--- src/rtl/pipeline_control_ldst_responder.sv ---
// Load/store responder for pipeline-control clients: one request at a time,
// issued as an aligned, byte-masked word access; read data returned lane-aligned.
module pipeline_control_ldst_responder #(
  parameter bit P_BIG_ENDIAN = 1'b1,
  parameter int P_TIMEOUT    = 0
) (
  input  logic        iCLOCK,
  input  logic        inRESET,
  input  logic        iRESET_SYNC,
  input  logic        iLDST_USE,
  input  logic        iLDST_REQ,
  output logic        oLDST_BUSY,
  input  logic [1:0]  iLDST_ORDER,
  input  logic        iLDST_RW,
  input  logic [31:0] iLDST_ADDR,
  input  logic [31:0] iLDST_DATA,
  output logic        oLDST_REQ,
  output logic [31:0] oLDST_DATA,
  output logic        oLDST_FAULT,
  output logic        oMEM_REQ,
  input  logic        iMEM_LOCK,
  output logic        oMEM_RW,
  output logic [3:0]  oMEM_MASK,
  output logic [31:0] oMEM_ADDR,
  output logic [31:0] oMEM_DATA,
  input  logic        iMEM_VALID,
  input  logic [31:0] iMEM_DATA
);

  typedef enum logic [1:0] {
    S_IDLE,
    S_ISSUE,
    S_WAIT,
    S_RESP
  } state_t;

  localparam bit          TMO_EN   = (P_TIMEOUT != 0);
  localparam logic [15:0] TMO_LAST = 16'(P_TIMEOUT - 1);

  state_t      state;
  logic [1:0]  order_q;
  logic        rw_q;
  logic [1:0]  lane_q;
  logic [15:0] tmo_cnt;

  logic [1:0]  a_bsel;
  logic        a_hsel;
  logic [3:0]  a_mask;
  logic [31:0] a_wdata;
  logic        a_misal;
  logic [1:0]  r_bsel;
  logic        r_hsel;
  logic [31:0] r_shift;
  logic [31:0] r_data;

  // Lane index counts from bit 0; big endian flips the address lane.
  always_comb begin
    a_bsel  = P_BIG_ENDIAN ? ~iLDST_ADDR[1:0] : iLDST_ADDR[1:0];
    a_hsel  = a_bsel[1];
    a_mask  = 4'b0000;
    a_wdata = 32'd0;
    a_misal = 1'b0;
    unique case (iLDST_ORDER)
      2'b00: begin
        a_mask  = 4'b0001 << a_bsel;
        a_wdata = {4{iLDST_DATA[7:0]}};
      end
      2'b01: begin
        a_mask  = a_hsel ? 4'b1100 : 4'b0011;
        a_wdata = {2{iLDST_DATA[15:0]}};
        a_misal = iLDST_ADDR[0];
      end
      2'b10: begin
        a_mask  = 4'b1111;
        a_wdata = iLDST_DATA;
        a_misal = |iLDST_ADDR[1:0];
      end
      default: ;
    endcase
  end

  always_comb begin
    r_bsel  = P_BIG_ENDIAN ? ~lane_q : lane_q;
    r_hsel  = r_bsel[1];
    r_shift = iMEM_DATA >> {r_bsel, 3'b000};
    r_data  = 32'd0;
    unique case (order_q)
      2'b00:   r_data = {24'd0, r_shift[7:0]};
      2'b01:   r_data = r_hsel ? {16'd0, iMEM_DATA[31:16]}
                               : {16'd0, iMEM_DATA[15:0]};
      2'b10:   r_data = iMEM_DATA;
      default: r_data = 32'd0;
    endcase
  end

  always_ff @(posedge iCLOCK or negedge inRESET) begin
    if (!inRESET) begin
      state       <= S_IDLE;
      order_q     <= 2'd0;
      rw_q        <= 1'b0;
      lane_q      <= 2'd0;
      tmo_cnt     <= 16'd0;
      oLDST_BUSY  <= 1'b0;
      oLDST_REQ   <= 1'b0;
      oLDST_DATA  <= 32'd0;
      oLDST_FAULT <= 1'b0;
      oMEM_REQ    <= 1'b0;
      oMEM_RW     <= 1'b0;
      oMEM_MASK   <= 4'd0;
      oMEM_ADDR   <= 32'd0;
      oMEM_DATA   <= 32'd0;
    end else if (iRESET_SYNC) begin
      state       <= S_IDLE;
      order_q     <= 2'd0;
      rw_q        <= 1'b0;
      lane_q      <= 2'd0;
      tmo_cnt     <= 16'd0;
      oLDST_BUSY  <= 1'b0;
      oLDST_REQ   <= 1'b0;
      oLDST_DATA  <= 32'd0;
      oLDST_FAULT <= 1'b0;
      oMEM_REQ    <= 1'b0;
      oMEM_RW     <= 1'b0;
      oMEM_MASK   <= 4'd0;
      oMEM_ADDR   <= 32'd0;
      oMEM_DATA   <= 32'd0;
    end else begin
      unique case (state)
        S_IDLE: begin
          if (iLDST_USE && iLDST_REQ) begin
            order_q    <= iLDST_ORDER;
            rw_q       <= iLDST_RW;
            lane_q     <= iLDST_ADDR[1:0];
            oMEM_RW    <= iLDST_RW;
            oMEM_MASK  <= a_mask;
            oMEM_ADDR  <= {iLDST_ADDR[31:2], 2'b00};
            oMEM_DATA  <= a_wdata;
            oLDST_BUSY <= 1'b1;
            if (iLDST_ORDER == 2'b11 || a_misal) begin
              state       <= S_RESP;
              oLDST_REQ   <= 1'b1;
              oLDST_DATA  <= 32'd0;
              oLDST_FAULT <= a_misal;
            end else begin
              state    <= S_ISSUE;
              oMEM_REQ <= 1'b1;
            end
          end
        end
        S_ISSUE: begin
          if (!iMEM_LOCK) begin
            state    <= S_WAIT;
            oMEM_REQ <= 1'b0;
            tmo_cnt  <= 16'd0;
          end
        end
        S_WAIT: begin
          if (iMEM_VALID) begin
            state       <= S_RESP;
            oLDST_REQ   <= 1'b1;
            oLDST_DATA  <= rw_q ? 32'd0 : r_data;
            oLDST_FAULT <= 1'b0;
          end else if (TMO_EN && tmo_cnt == TMO_LAST) begin
            state       <= S_RESP;
            oLDST_REQ   <= 1'b1;
            oLDST_DATA  <= 32'd0;
            oLDST_FAULT <= 1'b1;
          end else begin
            tmo_cnt <= tmo_cnt + 16'd1;
          end
        end
        S_RESP: begin
          state       <= S_IDLE;
          oLDST_BUSY  <= 1'b0;
          oLDST_REQ   <= 1'b0;
          oLDST_FAULT <= 1'b0;
        end
        default: state <= S_IDLE;
      endcase
    end
  end

endmodule

--- config.mk ---
export PLATFORM = ihp-sg13g2
export DESIGN_NAME = pipeline_control_ldst_responder
export DESIGN_NICKNAME = d
export VERILOG_FILES = /design/src/rtl/pipeline_control_ldst_responder.sv
export SDC_FILE = /design/constraint.sdc
export NUM_CORES = 1
export LEC_CHECK = 0
export ABC_AREA = 1
export BUFFER_PORTS_ARGS = -buffer_cell sg13g2_buf_2
export CORE_ASPECT_RATIO = 0.5
export CORE_MARGIN = 25
export CORE_UTILIZATION = 47
export CTS_CLUSTER_SIZE = 5
export DETAILED_ROUTE_END_ITERATION = 16
export PLACE_DENSITY = 0.74
export SLEW_MARGIN = 20
export SYNTH_ARGS = -nofsm -noshare
export SYNTH_HDL_FRONTEND = slang
export SYNTH_SLANG_ARGS = --single-unit
--- constraint.sdc ---
create_clock -name iCLOCK -period 1.2 [get_ports iCLOCK]
set_input_delay 0.06 -clock iCLOCK [delete_from_list [all_inputs] [get_ports iCLOCK]]
set_output_delay 0.06 -clock iCLOCK [all_outputs]
set_load 0.1 [all_outputs]
--- ihp-sg13g2_excerpts/config.mk ---
# Some lines of ihp-sg13g2/config.mk
# The design's config.mk overrides what is set with ?=.
export DONT_USE_CELLS += \
sg13g2_lgcp_1 \
sg13g2_sighold \
sg13g2_slgcp_1 \
sg13g2_dfrbp_2
export IO_PLACER_V ?= Metal2
export IO_PLACER_H ?= Metal3
export MIN_ROUTING_LAYER    ?= Metal2
export MAX_ROUTING_LAYER    ?= Metal5
--- ihp-sg13g2_excerpts/tech.lef ---
# Some lines of ihp-sg13g2/lef/sg13g2_tech.lef
LAYER Metal2
  TYPE ROUTING ;
  DIRECTION VERTICAL ;
  PITCH 0.48 ;
  WIDTH 0.20 ;
END Metal2
LAYER Metal3
  TYPE ROUTING ;
  DIRECTION HORIZONTAL ;
  PITCH 0.42 ;
  WIDTH 0.20 ;
END Metal3
LAYER Metal4
  TYPE ROUTING ;
  DIRECTION VERTICAL ;
  PITCH 0.48 ;
  WIDTH 0.20 ;
END Metal4
LAYER Metal5
  TYPE ROUTING ;
  DIRECTION HORIZONTAL ;
  PITCH 0.42 ;
  WIDTH 0.20 ;
END Metal5
# Some lines of ihp-sg13g2/lef/sg13g2_stdcell.lef
SITE CoreSite
  CLASS CORE ;
  SIZE 0.48 BY 3.78 ;
END CoreSite
--- ihp-sg13g2_excerpts/setRC.tcl ---
# Some lines of ihp-sg13g2/setRC.tcl
# Resistance in kohm and capacitance in pF, per um of wire. Final timing uses extracted values instead.
set_layer_rc -layer Metal2 -resistance 2.53519E-03 -capacitance 1.69121E-04
set_layer_rc -layer Metal3 -resistance 1.54329E-03 -capacitance 1.82832E-04
set_layer_rc -layer Metal4 -resistance 6.31424E-04 -capacitance 1.66454E-04
set_layer_rc -layer Metal5 -resistance 6.84051E-04 -capacitance 8.57431E-05
set_wire_rc -signal -resistance 2.07259E-03 -capacitance 1.73072E-04
set_wire_rc -clock -resistance 2.48603E-03 -capacitance 1.44812E-04
--- ihp-sg13g2_excerpts/cells.lib ---
/* Parts of the Liberty data used for synthesis and timing (excerpt, values as in the source). It
   holds, for a selection of cell families, the type with the most total area after synthesis of run
   1. It also covers part of the worst setup path after synthesis of run 1. Delay tables are given
   for some arcs of that path, cut to the rows and columns near its slews and loads. The other
   tables are samples, cut to their first index points. Everything else is left out. */
/* ihp-sg13g2/lib/sg13g2_stdcell_typ_1p20V_25C.lib */
library (sg13g2_stdcell_typ_1p20V_25C) {
  delay_model : table_lookup;
  capacitive_load_unit (1,pf);
  leakage_power_unit : "1pW";
  time_unit : "1ns";
  voltage_unit : "1V";
  nom_temperature : 25;
  nom_voltage : 1.2;
  operating_conditions (sg13g2_stdcell_typ_1p20V_25C) {
    process : 1;
    temperature : 25;
    voltage : 1.2;
  }
  lu_table_template (TIMING_DELAY_7x7ds1) {
    variable_1 : input_net_transition;
    variable_2 : total_output_net_capacitance;
  }
  power_lut_template (passive_POWER_7x1ds1) {
    variable_1 : input_transition_time;
  }
  cell (sg13g2_buf_4) {
    area : 14.5152;
    pin (X) {
      direction : "output";
      function : "A";
      timing () {
        related_pin : "A";
        timing_sense : positive_unate;
        timing_type : combinational;
        cell_fall (TIMING_DELAY_7x7ds1) {
          index_1 ("0.0186, 0.0966");
          index_2 ("0.001, 0.0936");
          values ( \
            "0.0624446, 0.126646", \
            "0.0998451, 0.165055" \
          );
        }
      }
    }
    pin (A) {
      direction : "input";
      capacitance : 0.00370215;
    }
  }
  cell (sg13g2_dfrbpq_1) {
    area : 48.9888;
    cell_leakage_power : 510.516;
    pin (Q) {
      direction : "output";
      function : "IQ";
      timing () {
        related_pin : "CLK";
        timing_sense : non_unate;
        timing_type : rising_edge;
        cell_fall (TIMING_DELAY_7x7ds1) {
          index_1 ("0.0186, 0.0966");
          index_2 ("0.039, 0.0648, 0.108, 0.18");
          values ( \
            "0.243731, 0.300859, 0.396453, 0.555453", \
            "0.281603, 0.338701, 0.434144, 0.593605" \
          );
        }
      }
    }
    pin (CLK) {
      direction : "input";
      capacitance : 0.00276968;
      internal_power () {
        rise_power (passive_POWER_7x1ds1) {
          index_1 ("0.0186, 0.0966");
          values ( \
            "0.0110468, 0.0106605" \
          );
        }
      }
    }
    pin (D) {
      direction : "input";
      capacitance : 0.00141962;
    }
    pin (RESET_B) {
      direction : "input";
      capacitance : 0.00508666;
    }
    ff (IQ,IQN) {
      clear : "RESET_B'";
      clocked_on : "CLK";
      next_state : "D";
    }
  }
  cell (sg13g2_inv_1) {
    area : 5.4432;
    cell_leakage_power : 63.0032;
    pin (Y) {
      direction : "output";
      function : "!(A)";
    }
    pin (A) {
      direction : "input";
      capacitance : 0.00286745;
    }
  }
  cell (sg13g2_nand2_1) {
    area : 7.2576;
    cell_leakage_power : 81.2456;
    pin (Y) {
      direction : "output";
      function : "!(A*B)";
      timing () {
        related_pin : "B";
        timing_sense : negative_unate;
        timing_type : combinational;
        cell_fall (TIMING_DELAY_7x7ds1) {
          index_1 ("0.0186, 0.0966");
          index_2 ("0.001, 0.0234");
          values ( \
            "0.0350609, 0.128175", \
            "0.0596944, 0.16506" \
          );
        }
      }
    }
    pin (A) {
      direction : "input";
      capacitance : 0.00288593;
    }
    pin (B) {
      direction : "input";
      capacitance : 0.00297812;
    }
  }
  cell (sg13g2_nor2_1) {
    area : 7.2576;
    cell_leakage_power : 82.9235;
    pin (Y) {
      direction : "output";
      function : "!(A+B)";
    }
    pin (A) {
      direction : "input";
      capacitance : 0.00304068;
    }
    pin (B) {
      direction : "input";
      capacitance : 0.00291906;
    }
  }
  cell (sg13g2_nor3_1) {
    area : 9.072;
    pin (Y) {
      direction : "output";
      function : "!(A+B+C)";
      timing () {
        related_pin : "C";
        timing_sense : negative_unate;
        timing_type : combinational;
        cell_rise (TIMING_DELAY_7x7ds1) {
          index_1 ("0.0186, 0.0966, 0.174");
          index_2 ("0.001, 0.0234, 0.039");
          values ( \
            "0.05497, 0.255903, 0.392517", \
            "0.079928, 0.28532, 0.42247", \
            "0.0963977, 0.315647, 0.452484" \
          );
        }
      }
    }
    pin (A) {
      direction : "input";
      capacitance : 0.00301098;
    }
    pin (B) {
      direction : "input";
      capacitance : 0.00302226;
    }
    pin (C) {
      direction : "input";
      capacitance : 0.00289876;
    }
  }
  cell (sg13g2_o21ai_1) {
    area : 9.072;
    cell_leakage_power : 126.64;
    pin (Y) {
      direction : "output";
      function : "!((A1+A2)*B1)";
    }
    pin (A1) {
      direction : "input";
      capacitance : 0.00337155;
    }
    pin (A2) {
      direction : "input";
      capacitance : 0.0033406;
    }
    pin (B1) {
      direction : "input";
      capacitance : 0.00320963;
    }
  }
}
# ---- After elaboration in Yosys (flattened, before gate mapping)
# Cells that the tools add are included.
dict set report totals {
  regBits 111
  output_inout_bits 105
}
dict set report op_classes {
  shift 2
  n_mux 54
  bitwise_logic 2
  n_eq_ne 13
  n_reduce_logical 18
}
# cell n
set ops {}
lappend ops {{32-bit two-way mux} 11}
lappend ops {{32-bit one-hot mux with 3 select lines} 2}
lappend ops {{32-bit one-hot mux with 2 select lines} 1}
lappend ops {{32-bit by 5-bit >> shifter with 8-bit output} 1}
lappend ops {{2-bit two-way mux} 11}
lappend ops {{1-bit two-way mux} 17}
lappend ops {{16-bit two-way mux} 1}
lappend ops {{4-bit two-way mux} 4}
lappend ops {{3-bit inequality test (second input constant)} 5}
lappend ops {{4-bit one-hot mux with 3 select lines} 1}
lappend ops {{4-bit AND reduction} 3}
lappend ops {{2-bit equality test (second input constant)} 5}
lappend ops {{3-bit nonzero test} 3}
lappend ops {{2-bit one-hot mux with 4 select lines} 1}
lappend ops {{2-bit by 1-bit equality test with 1-bit output (second input constant)} 3}
lappend ops {{2-bit zero test} 3}
lappend ops {{1-bit one-hot mux with 2 select lines} 3}
lappend ops {{1-bit one-hot mux with 3 select lines} 2}
lappend ops {{2-bit inverter} 2}
lappend ops {{2-bit AND reduction} 2}
lappend ops {{2-bit nonzero test} 2}
lappend ops {{4-bit nonzero test} 1}
lappend ops {{1-bit by 2-bit << shifter with 4-bit output (first input constant)} 1}
lappend ops {{3-bit AND reduction} 1}
lappend ops {{3 further kinds} 3}

# ---- Longest topological paths before layout
# Gate-level depths: netlist of run 1.
dict set report logic_depth {
  word_depth 7
  depth_mapped 12
}

# ---- Worst setup path before layout of run 1
# No wires, ideal clock.
dict set report synth_timing {
  kind {register -> register}
  start {register rw_q}
  end {register oLDST_DATA[16]}
  n_path_buf 2
  arrival_time_ns 1.038
  setup_ns 0.120
  setup_slack_ns 0.042
  synth_period_minus_slack_ns 1.158
  stages_incl_launch_ff 8
  cell_sequence {dfrbpq_1 nor2_1 nand2_1 buf_4 buf_2 nor3_1 nand4_1 nand2_2}
}
dict set report synth_between {
  elab_chain_cells 4
}
# item line
set synth_rtl {}
lappend synth_rtl {{start: declaration} 42} ;# logic rw_q;
lappend synth_rtl {{start signal: assignment} 132} ;# rw_q <= iLDST_RW;
lappend synth_rtl {{32-bit two-way mux} 161} ;# oLDST_DATA <= rw_q ? 32'd0 : r_data;
lappend synth_rtl {{32-bit two-way mux} 158} ;# if (iMEM_VALID) begin
lappend synth_rtl {{32-bit one-hot mux with 2 select lines} 128} ;# unique case (state)
lappend synth_rtl {{32-bit two-way mux} 112} ;# end else if (iRESET_SYNC) begin
lappend synth_rtl {{end signal: assignment} 161}
lappend synth_rtl {{end: declaration} 18} ;# output logic [31:0] oLDST_DATA,
# No other way between the ends. The select of a mux whose other input is x is not followed.
# A chain may end at the register's enable or synchronous reset.

# ---- Worst setup path in the final report of run 1
dict set report layout_timing {
  start {input iLDST_ORDER[1]}
  end {register oLDST_DATA[26]}
}
dict set report layout_between {
  elab_chain_cells 5
  elab_cells_between_ends 7
  cone_classes {eq/ne: 4; mux: 1; reduce/logical: 2}
}
# item line
set layout_rtl {}
lappend layout_rtl {{start: declaration} 13} ;# input logic [1:0] iLDST_ORDER,
lappend layout_rtl {{2-bit equality test or 2-bit by 1-bit equality test with 1-bit output (tied branches)} 63} ;# unique case (iLDST_ORDER)
lappend layout_rtl {{1-bit one-hot mux with 2 select lines} 63}
lappend layout_rtl {{1-bit logical OR *} 139} ;# if (iLDST_ORDER == 2'b11 || a_misal) begin
lappend layout_rtl {{3-bit inequality test (no line) *} -}
lappend layout_rtl {{4-bit AND reduction (no line) *} -}
# Every way passes the cells marked *; elsewhere a longest branch is shown, timed or not.

# ---- Cells and area after synthesis of run 1, for the excerpt's cell types
# cell n total_area_um2
set synth_cells_by_type {}
lappend synth_cells_by_type {dfrbpq_1 109 5339.8}
lappend synth_cells_by_type {nand2_1 143 1037.8}
lappend synth_cells_by_type {o21ai_1 85 771.1}
lappend synth_cells_by_type {inv_1 77 419.1}
lappend synth_cells_by_type {nor2_1 34 246.8}
lappend synth_cells_by_type {nor3_1 18 163.3}
lappend synth_cells_by_type {buf_4 8 116.1}
lappend synth_cells_by_type {{other types (19)} 211 2383.5}
lappend synth_cells_by_type {{all cells} 685 10477.6}

# ---- Slew, load and delay along the worst setup path after synthesis of run 1
# No wires, ideal clock.
dict set report synth_path_start {
  kind {register -> register}
  launch_clk_at_ns 0.0000
}
# cell pins edge_in_out in_slew_ns fanout output_load_pF cell_delay_ns
set synth_arcs {}
lappend synth_arcs {dfrbpq_1 {CLK -> Q} {rise -> fall} 0.0000 3 0.1057 0.3823}
lappend synth_arcs {nor2_1 {B -> Y} {fall -> rise} 0.3242 1 0.0031 0.1062}
lappend synth_arcs {nand2_1 {B -> Y} {rise -> fall} 0.0925 1 0.0036 0.0703}
lappend synth_arcs {buf_4 {A -> X} {fall -> fall} 0.0423 10 0.0300 0.0940}
lappend synth_arcs {buf_2 {A -> X} {fall -> fall} 0.0381 10 0.0282 0.1069}
lappend synth_arcs {nor3_1 {C -> Y} {fall -> rise} 0.0555 1 0.0031 0.0860}
lappend synth_arcs {nand4_1 {D -> Y} {rise -> fall} 0.0842 1 0.0055 0.1408}
lappend synth_arcs {nand2_2 {B -> Y} {fall -> rise} 0.1090 1 0.0014 0.0516}
dict set report synth_capture {
  arrival_time_ns 1.0381
  t_required_ns 1.0798
  setup_slack_ns 0.0417
}

==> flow_summary.yaml, run 1 <==
clock_network:
  clkSlewWorstSetupHoldPaths_ns: 0.03
  cts_buffers: 17
  htree_levels: 4
  worstSkewPairLatency_ns: 0.29
  cts_num_sinks: 109
  cts_root_buffer: "buf_8"
  clock_tree_from_tritoncts: "done"
  clock_path_buffers: 2
yosys:
  ys_seq_elements: 109
  synth_flop_cell: "dfrbpq_1"
  synth.largest_area_cell: "dfrbpq_1"
  post_synthesis_area_per_instance_um2: 15.3
  postSynthCellCount: 685
  sequential_element_share_of_the_synthesized_area_pct: 51.0
  synth.most_common_cell: "nand2_1"
  yosys.cell_types.count: 26
  synth_top_area_share_pct: 51.0
  most_area_consuming_cells_after_synthesis: "dfrbpq_1 51%, nand2_1 9.9%, o21ai_1 7.4%"
  post_synthesis_cell_area_um2: 10500
  ys_top_cells_by_count: "143 x nand2_1, 109 x dfrbpq_1, 85 x o21ai_1, 77 x inv_1, 65 x nand2_2"
  yosys_warnings: 1
setup_path:
  worst-r2r-cell-count: 8
  startpoint_type: "primary input"
  path_depth: 12
  cp_cell_sequence: "dlygate4sd3_1 -> buf_4 -> nand2_2 -> nand3_1 -> nand2_2 -> nand2_2 -> nand3_1 -> buf_8 -> buf_1 -> buf_8 -> nand2_2 -> nand2_2"
  path_max_fanout: 6
  crit_path_end_kind: "flip-flop"
  path_buf_inv: 5
  setup.worst_path.class: "in2reg"
  critical_path.reg2reg.endpoint: "oLDST_DATA[25]$_DFFE_PN0P_"
  worst_r2r_startpoint: "state[1]$_DFFE_PN0P_"
  timing.critical_path.slowest_cell_delay_ns: 0.37
  cell_with_the_largest_stage_delay_on_the_worst_path: "dlygate4sd3_1"
  critPathCapture: "oLDST_DATA[26]$_DFFE_PN0P_"
  cpLargestDelayFamily: "buffers and inverters"
  cp.arrival_ns: 1.33
  worstPathRequired_ns: 1.38
  reg2reg_setup_slack_ns: 0.05
  crit_path_frequent_cell: "nand2_2"
  worst_setup_path_startpoint: "iLDST_ORDER[1]"
run_status:
  status: "complete, but fails checks"
  violations_in_the_final_reports: "fanout limit"
floorplan:
  core_area_um2: 21500
  io_pins: 211
  floorplan.initialDensity_pct: 48.7
  std_cell_rows: 27
  design.die.area_um2: 40600
  n_tap_cell: 0
  chipHeight_um: 156
  die-width_um: 261
detailed_routing:
  post_detailed_route_wirelength_per_cell_um: 27.7
  remaining_drc_errors: 0
  routed-via-count: 5878
  totalWireLength_um: 28300
  dr.first_iter.drc_count: 395
  viasPerCell: 5.76
  route.antenna.remaining_nets: 0
  drt_first_pass_iters: 4
timing:
  pins_over_their_fanout_limit: 1
  max_slew.worst_pin.slew_ns: 0.284
  report.final.hold_viol_count: 0
  achievable-frequency_ghz: 0.869
  fin_worst_skew_ns: 0.00376
  hold_slack_ns: 0.0250
  maxSlewViolCount: 0
  finalCritPeriodShare_pct: 95.9
  slew_headroom_pct: 88.7
  worst_slack_ns: 0.0487
  period_minus_slack_ns: 1.15
  rsz_0062_raised_after_global_routing: "true"
  timing.final.setup_violations: 0
final_layout:
  finalNetCount: 1125
  utilization_of_the_core_after_routing_pct: 66.4
  num_antenna_cells: 0
  area_growth_syn_to_layout_pct: 36.4
  multi_input_comb_area_um2: 4020
  fin_cells: 1020
  layout_cell_share_with_drive_strength_beyond_1_pct: 33.4
  flip_flop_and_latch_area_um2: 5340
  fillCellCount: 1073
placed_design:
  io_buffer_count: 208
  place_worst_setup_slack_ns: 0.0390
  dp_cells: 937
  detailed_place_hpwl_um: 22500
  gp_congestion: 0.541
power_and_ir_drop:
  report.power.total_w: 0.0118
  seq_power_share_pct: 47.4
  pwr_density_cell_nw_per_um2: 824
  p_sw_share_pct: 29.3
  irDropWorstVdd_mv: 37.4
  clock_network_fraction_of_total_power_pct: 25.7
  comb_power_share_pct: 26.9
  power.net_switching_w: 0.00345
  cellLeakagePower_nw: 562
  p_int_w: 0.00833
global_route:
  grt-ovfl-total: 0
  first_global_vias: 5856
  grt_usage_pct: 9.02
  grt_antenna_before_repair: 0
  grt_start_max_net_pins: 17
  wire_length_of_the_first_global_routing_pass_um: 41900
hold_path:
  min_path_type: "in2reg"
flow_run:
  drv_cap: 0
==> state kept, by name, summed over array words and instances, names as in the netlist <==
name and cells:
oLDST_BUSY 1, oMEM_DATA 32, order_q 2, oLDST_REQ 1
rw_q 1, oMEM_REQ 1, oMEM_ADDR 30, lane_q 2
oLDST_DATA 32, oMEM_MASK 4, oLDST_FAULT 1, state 2
==> routing by layer <==
layer	vias to the layer above	wire length (um)	track usage, %
Metal3	239	10000	11.7
Metal5	-	11	0
Metal2	2686	16700	25.7
Metal1	2951	-	-
Metal4	2	1600	0.489
==> area by class of cell <==
type                            count  area share (%)
Clock buffer                       17            5.24
Sequential cell                   109            37.4
Tie cell                            2           0.102
Inverter                           83            3.30
Timing Repair Buffer              356            25.8
Clock inverter                      3           0.114
Multi-Input combinational cell    450            28.1
==> cells by family (layout without fill, tap and decap cells) <==
logic type	count (synthesis)	after routing	synth area share [%]
AOI/OAI and AO/OA	130	130	11.9
buffers and inverters	125	459	10.8
DFF	109	109	51.0
other	1	2	0.0693
and+or+nand+nor	320	320	26.3
==> metrics by stage <==
step                setup TNS [ns]  cell area [um2]
detailed placement               0            12500
finish                           0            14300
global route              -0.00335            14300
CTS                              0            14200
global placement                 0            12500
floorplan                        0            10500
==> placed cells by master (no fill, tap or decap), drive strengths merged <==
cell | synthesis | final
nand3 | 17 | 17
and2 | 1 | 1
a221oi | 8 | 8
inv | 83 | 86
buf | 42 | 316
tielo | 1 | 2
a22oi | 16 | 16
a21oi | 21 | 21
o21ai | 85 | 85
or2 | 1 | 1
nand4 | 17 | 17
nor3 | 19 | 19
dfrbpq | 109 | 109
nand2 | 208 | 208
dlygate4sd3 | 0 | 57
nor2 | 40 | 40
nor2b | 17 | 17
==> power groups by stage <==
stage | clock (W) | sequential [W] | combinational (W)
3_3_place_gp | 0 | 0.00561 | 0.00294
2_1_floorplan | 0 | 0.00677 | 0.00125
3_5_place_dp | 0 | 0.00562 | 0.00298
4_1_cts | 0.00308 | 0.00558 | 0.00310
6_report | 0.00302 | 0.00558 | 0.00317
5_1_grt | 0.00320 | 0.00561 | 0.00337
==> worst min path at each step <==
stage          cells past startpoint      startpoint  slack (ns)                   endpoint
6_report                           5    iMEM_DATA[8]        0.03  oLDST_DATA[8]$_DFFE_PN0P_
5_1_grt                            4   iLDST_DATA[2]       0.009   oMEM_DATA[2]$_DFFE_PN0P_
4_1_cts                            3  iLDST_DATA[30]       0.002  oMEM_DATA[30]$_DFFE_PN0P_
3_5_place_dp                       3  iLDST_ADDR[28]        0.23  oMEM_ADDR[28]$_DFFE_PN0P_
2_1_floorplan                      0         inRESET        0.16      lane_q[0]$_DFFE_PN0P_
3_3_place_gp                       3   iLDST_ADDR[7]        0.22   oMEM_ADDR[7]$_DFFE_PN0P_
==> tightest hold or removal path, stage by stage <==
cell and delay, ns:
buf_2 0.06, nand2_1 0.04, o21ai_1 0.04, nand2_1 0.05
nand2_2 0.04
==> timing repair <==
action                     in CTS  in global routing
gates resized for setup         0                 17
setup buffers                   0                  6
setup endpoints to repair       0                 36
hold buffers                   57                  0
hold endpoints to repair       57                  0
Power figures use the tool's default switching activity.
==> run 2: changes to the inputs <==
- CORE_ASPECT_RATIO: 0.5 -> 1.25
- SKIP_CTS_REPAIR_TIMING: not set -> 1
==> run 2 against run 1 <==
  * Non-clock buffer count shrank 15
  * Register-to-register slack gained 0.02 ns
  * Critical path depth shrank 5
  * Die area shrank 2.0%
  * The flow still finishes with violations (fanout limit)
  * Total power shrank 0.82%
  * Core utilization shrank 1.5 points
  * Via count shrank 6.7%
  * First-iteration DRC count shrank 41%
==> flow_summary.yaml, run 2 (synthesis gave the netlist of run 1 again) <==
clock_network:
  worstSkewPairLatency_ns: 0.29
  clock_tree_from_tritoncts: "done"
  htree_levels: 4
  clock_path_buffers: 2
  cts_num_sinks: 109
  cts_buffers: 17
  clkSlewWorstSetupHoldPaths_ns: 0.03
  cts_root_buffer: "buf_8"
placed_design:
  detailed_place_hpwl_um: 21800
  dp_cells: 938
  io_buffer_count: 208
  gp_congestion: 0.590
setup_path:
  crit_path_end_kind: "flip-flop"
  path_buf_inv: 2
  setup.worst_path.class: "reg2reg"
  worstPathRequired_ns: 1.35
  timing.critical_path.slowest_cell_delay_ns: 0.21
  cp.arrival_ns: 1.29
  cp_cell_sequence: "nor2_2 -> nand2_2 -> nor2_1 -> buf_2 -> buf_1 -> nand2_1 -> o21ai_1"
  path_max_fanout: 8
  cpLargestDelayFamily: "simple AND/OR/NAND/NOR gates"
  cell_with_the_largest_stage_delay_on_the_worst_path: "dfrbpq_1"
  startpoint_type: "flip-flop"
timing:
  finalCritPeriodShare_pct: 94.5
  timing.final.setup_violations: 0
  pins_over_their_fanout_limit: 1
  report.final.hold_viol_count: 0
  max_slew.worst_pin.slew_ns: 0.248
  slew_headroom_pct: 90.1
  achievable-frequency_ghz: 0.882
  maxSlewViolCount: 0
  fin_worst_skew_ns: 0.00148
  period_minus_slack_ns: 1.13
power_and_ir_drop:
  report.power.total_w: 0.0117
  irDropWorstVdd_mv: 24.8
  pwr_density_cell_nw_per_um2: 832
  cellLeakagePower_nw: 573
final_layout:
  reg.largest.list: "oLDST_DATA (32), oMEM_DATA (32), oMEM_ADDR (30)"
  fin_cells: 1005
  area_growth_syn_to_layout_pct: 34.0
  layout.cells.most_common: "buf_2"
  fillCellCount: 1126
  finalNetCount: 1110
  most_used_cells_in_the_layout_excluding_fill_and_tap_cells: "224 x buf_2, 141 x nand2_1, 109 x dfrbpq_1"
  layout_cell_share_with_drive_strength_beyond_1_pct: 33.8
  num_antenna_cells: 0
  utilization_of_the_core_after_routing_pct: 64.9
global_route:
  grt_usage_pct: 8.41
  grt_antenna_before_repair: 0
  first_global_vias: 5417
  grt-ovfl-total: 0
  wire_length_of_the_first_global_routing_pass_um: 37300
  grt_start_max_net_pins: 17
detailed_routing:
  wirelength_metal2_um: 14000
  remaining_drc_errors: 0
  drt_first_pass_iters: 4
  route.antenna.remaining_nets: 0
  routed-via-count: 5484
  viasPerCell: 5.46
  totalWireLength_um: 26600
  post_detailed_route_wirelength_per_cell_um: 26.5
  dr_wl_metal3_um: 12000
  dr.first_iter.drc_count: 233
  dr.max_layer_used: "Metal4"
  dr_wl_metal4_um: 600
run_status:
  violations_in_the_final_reports: "fanout limit"
  status: "complete, but fails checks"
flow_run:
  drv_cap: 0
floorplan:
  core_area_um2: 21600
  die-width_um: 184
  floorplan.initialDensity_pct: 48.5
  design.die.area_um2: 39800
  io_pins: 211
  chipHeight_um: 217
  std_cell_rows: 43
  n_tap_cell: 0
hold_path:
  min_path_type: "in2reg"
run 2: changes by cell type in the layout (fill, tap and decap cells not counted), sizes merged:
cell	previous run	this run
dlygate4sd3	57	43
buf	316	315
run 2: per-stage QoR:
stage	hold slack [ns]	instance area (um2)	setup TNS (ns)	worst slack, ns
6_report	0.000143	14000	0	0.0660
5_1_grt	0.000471	14000	-0.0481	-0.0275
4_1_cts	-0.0891	13300	0	0.0373
3_5_place_dp	0.229	12500	0	0.0511
3_3_place_gp	0.226	12500	0	0.0506
2_1_floorplan	0.157	10500	0	0.0417
run 2: where the power goes:
part,switching [W],total (W),internal [W]
sequential,0.000145,0.00558,0.00544
combinational,0.00225,0.00311,0.000859
clock,0.000989,0.00299,0.00200
total,0.00338,0.0117,0.00830
run 2: area by class of cell:
| cell class | count | area (um2) | share of cell area [%] |
|---|---|---|---|
| Sequential cell | 109 | 5340 | 38.0 |
| Multi-Input combinational cell | 450 | 4030 | 28.7 |
| Timing Repair Buffer | 341 | 3420 | 24.3 |
| Clock buffer | 17 | 749 | 5.34 |
| Inverter | 83 | 470 | 3.35 |
| Clock inverter | 3 | 16.3 | 0.116 |
| Tie cell | 2 | 14.5 | 0.103 |
run 2: metal layers:
layer   track usage [%]  up-vias
Metal3             13.7      114
Metal5                0        -
Metal4                0        0
Metal2             20.6     2449
Metal1                -     2921
run 2: worst paths after layout:
path / start / to / slack (ns) / cells past startpoint
max: state[0]$_DFFE_PN0P_ / oMEM_ADDR[9]$_DFFE_PN0P_ / 0.07 / 7
min: iLDST_DATA[15] / oMEM_DATA[15]$_DFFE_PN0P_ / 0.0001 / 3
max in group asynchronous: inRESET / oLDST_DATA[0]$_DFFE_PN0P_ / 0.74 / 3
min in group asynchronous: inRESET / oMEM_ADDR[4]$_DFFE_PN0P_ / 0.03 / 1
min reg2reg: oMEM_DATA[13]$_DFFE_PN0P_ / oMEM_DATA[13]$_DFFE_PN0P_ / 0.28 / 2
max reg2reg: state[0]$_DFFE_PN0P_ / oMEM_ADDR[9]$_DFFE_PN0P_ / 0.07 / 7
run 2: tightest hold or removal path, stage by stage:
cell	delay, ns
buf_2	0.06
a21oi_1	0.08
o21ai_1	0.05
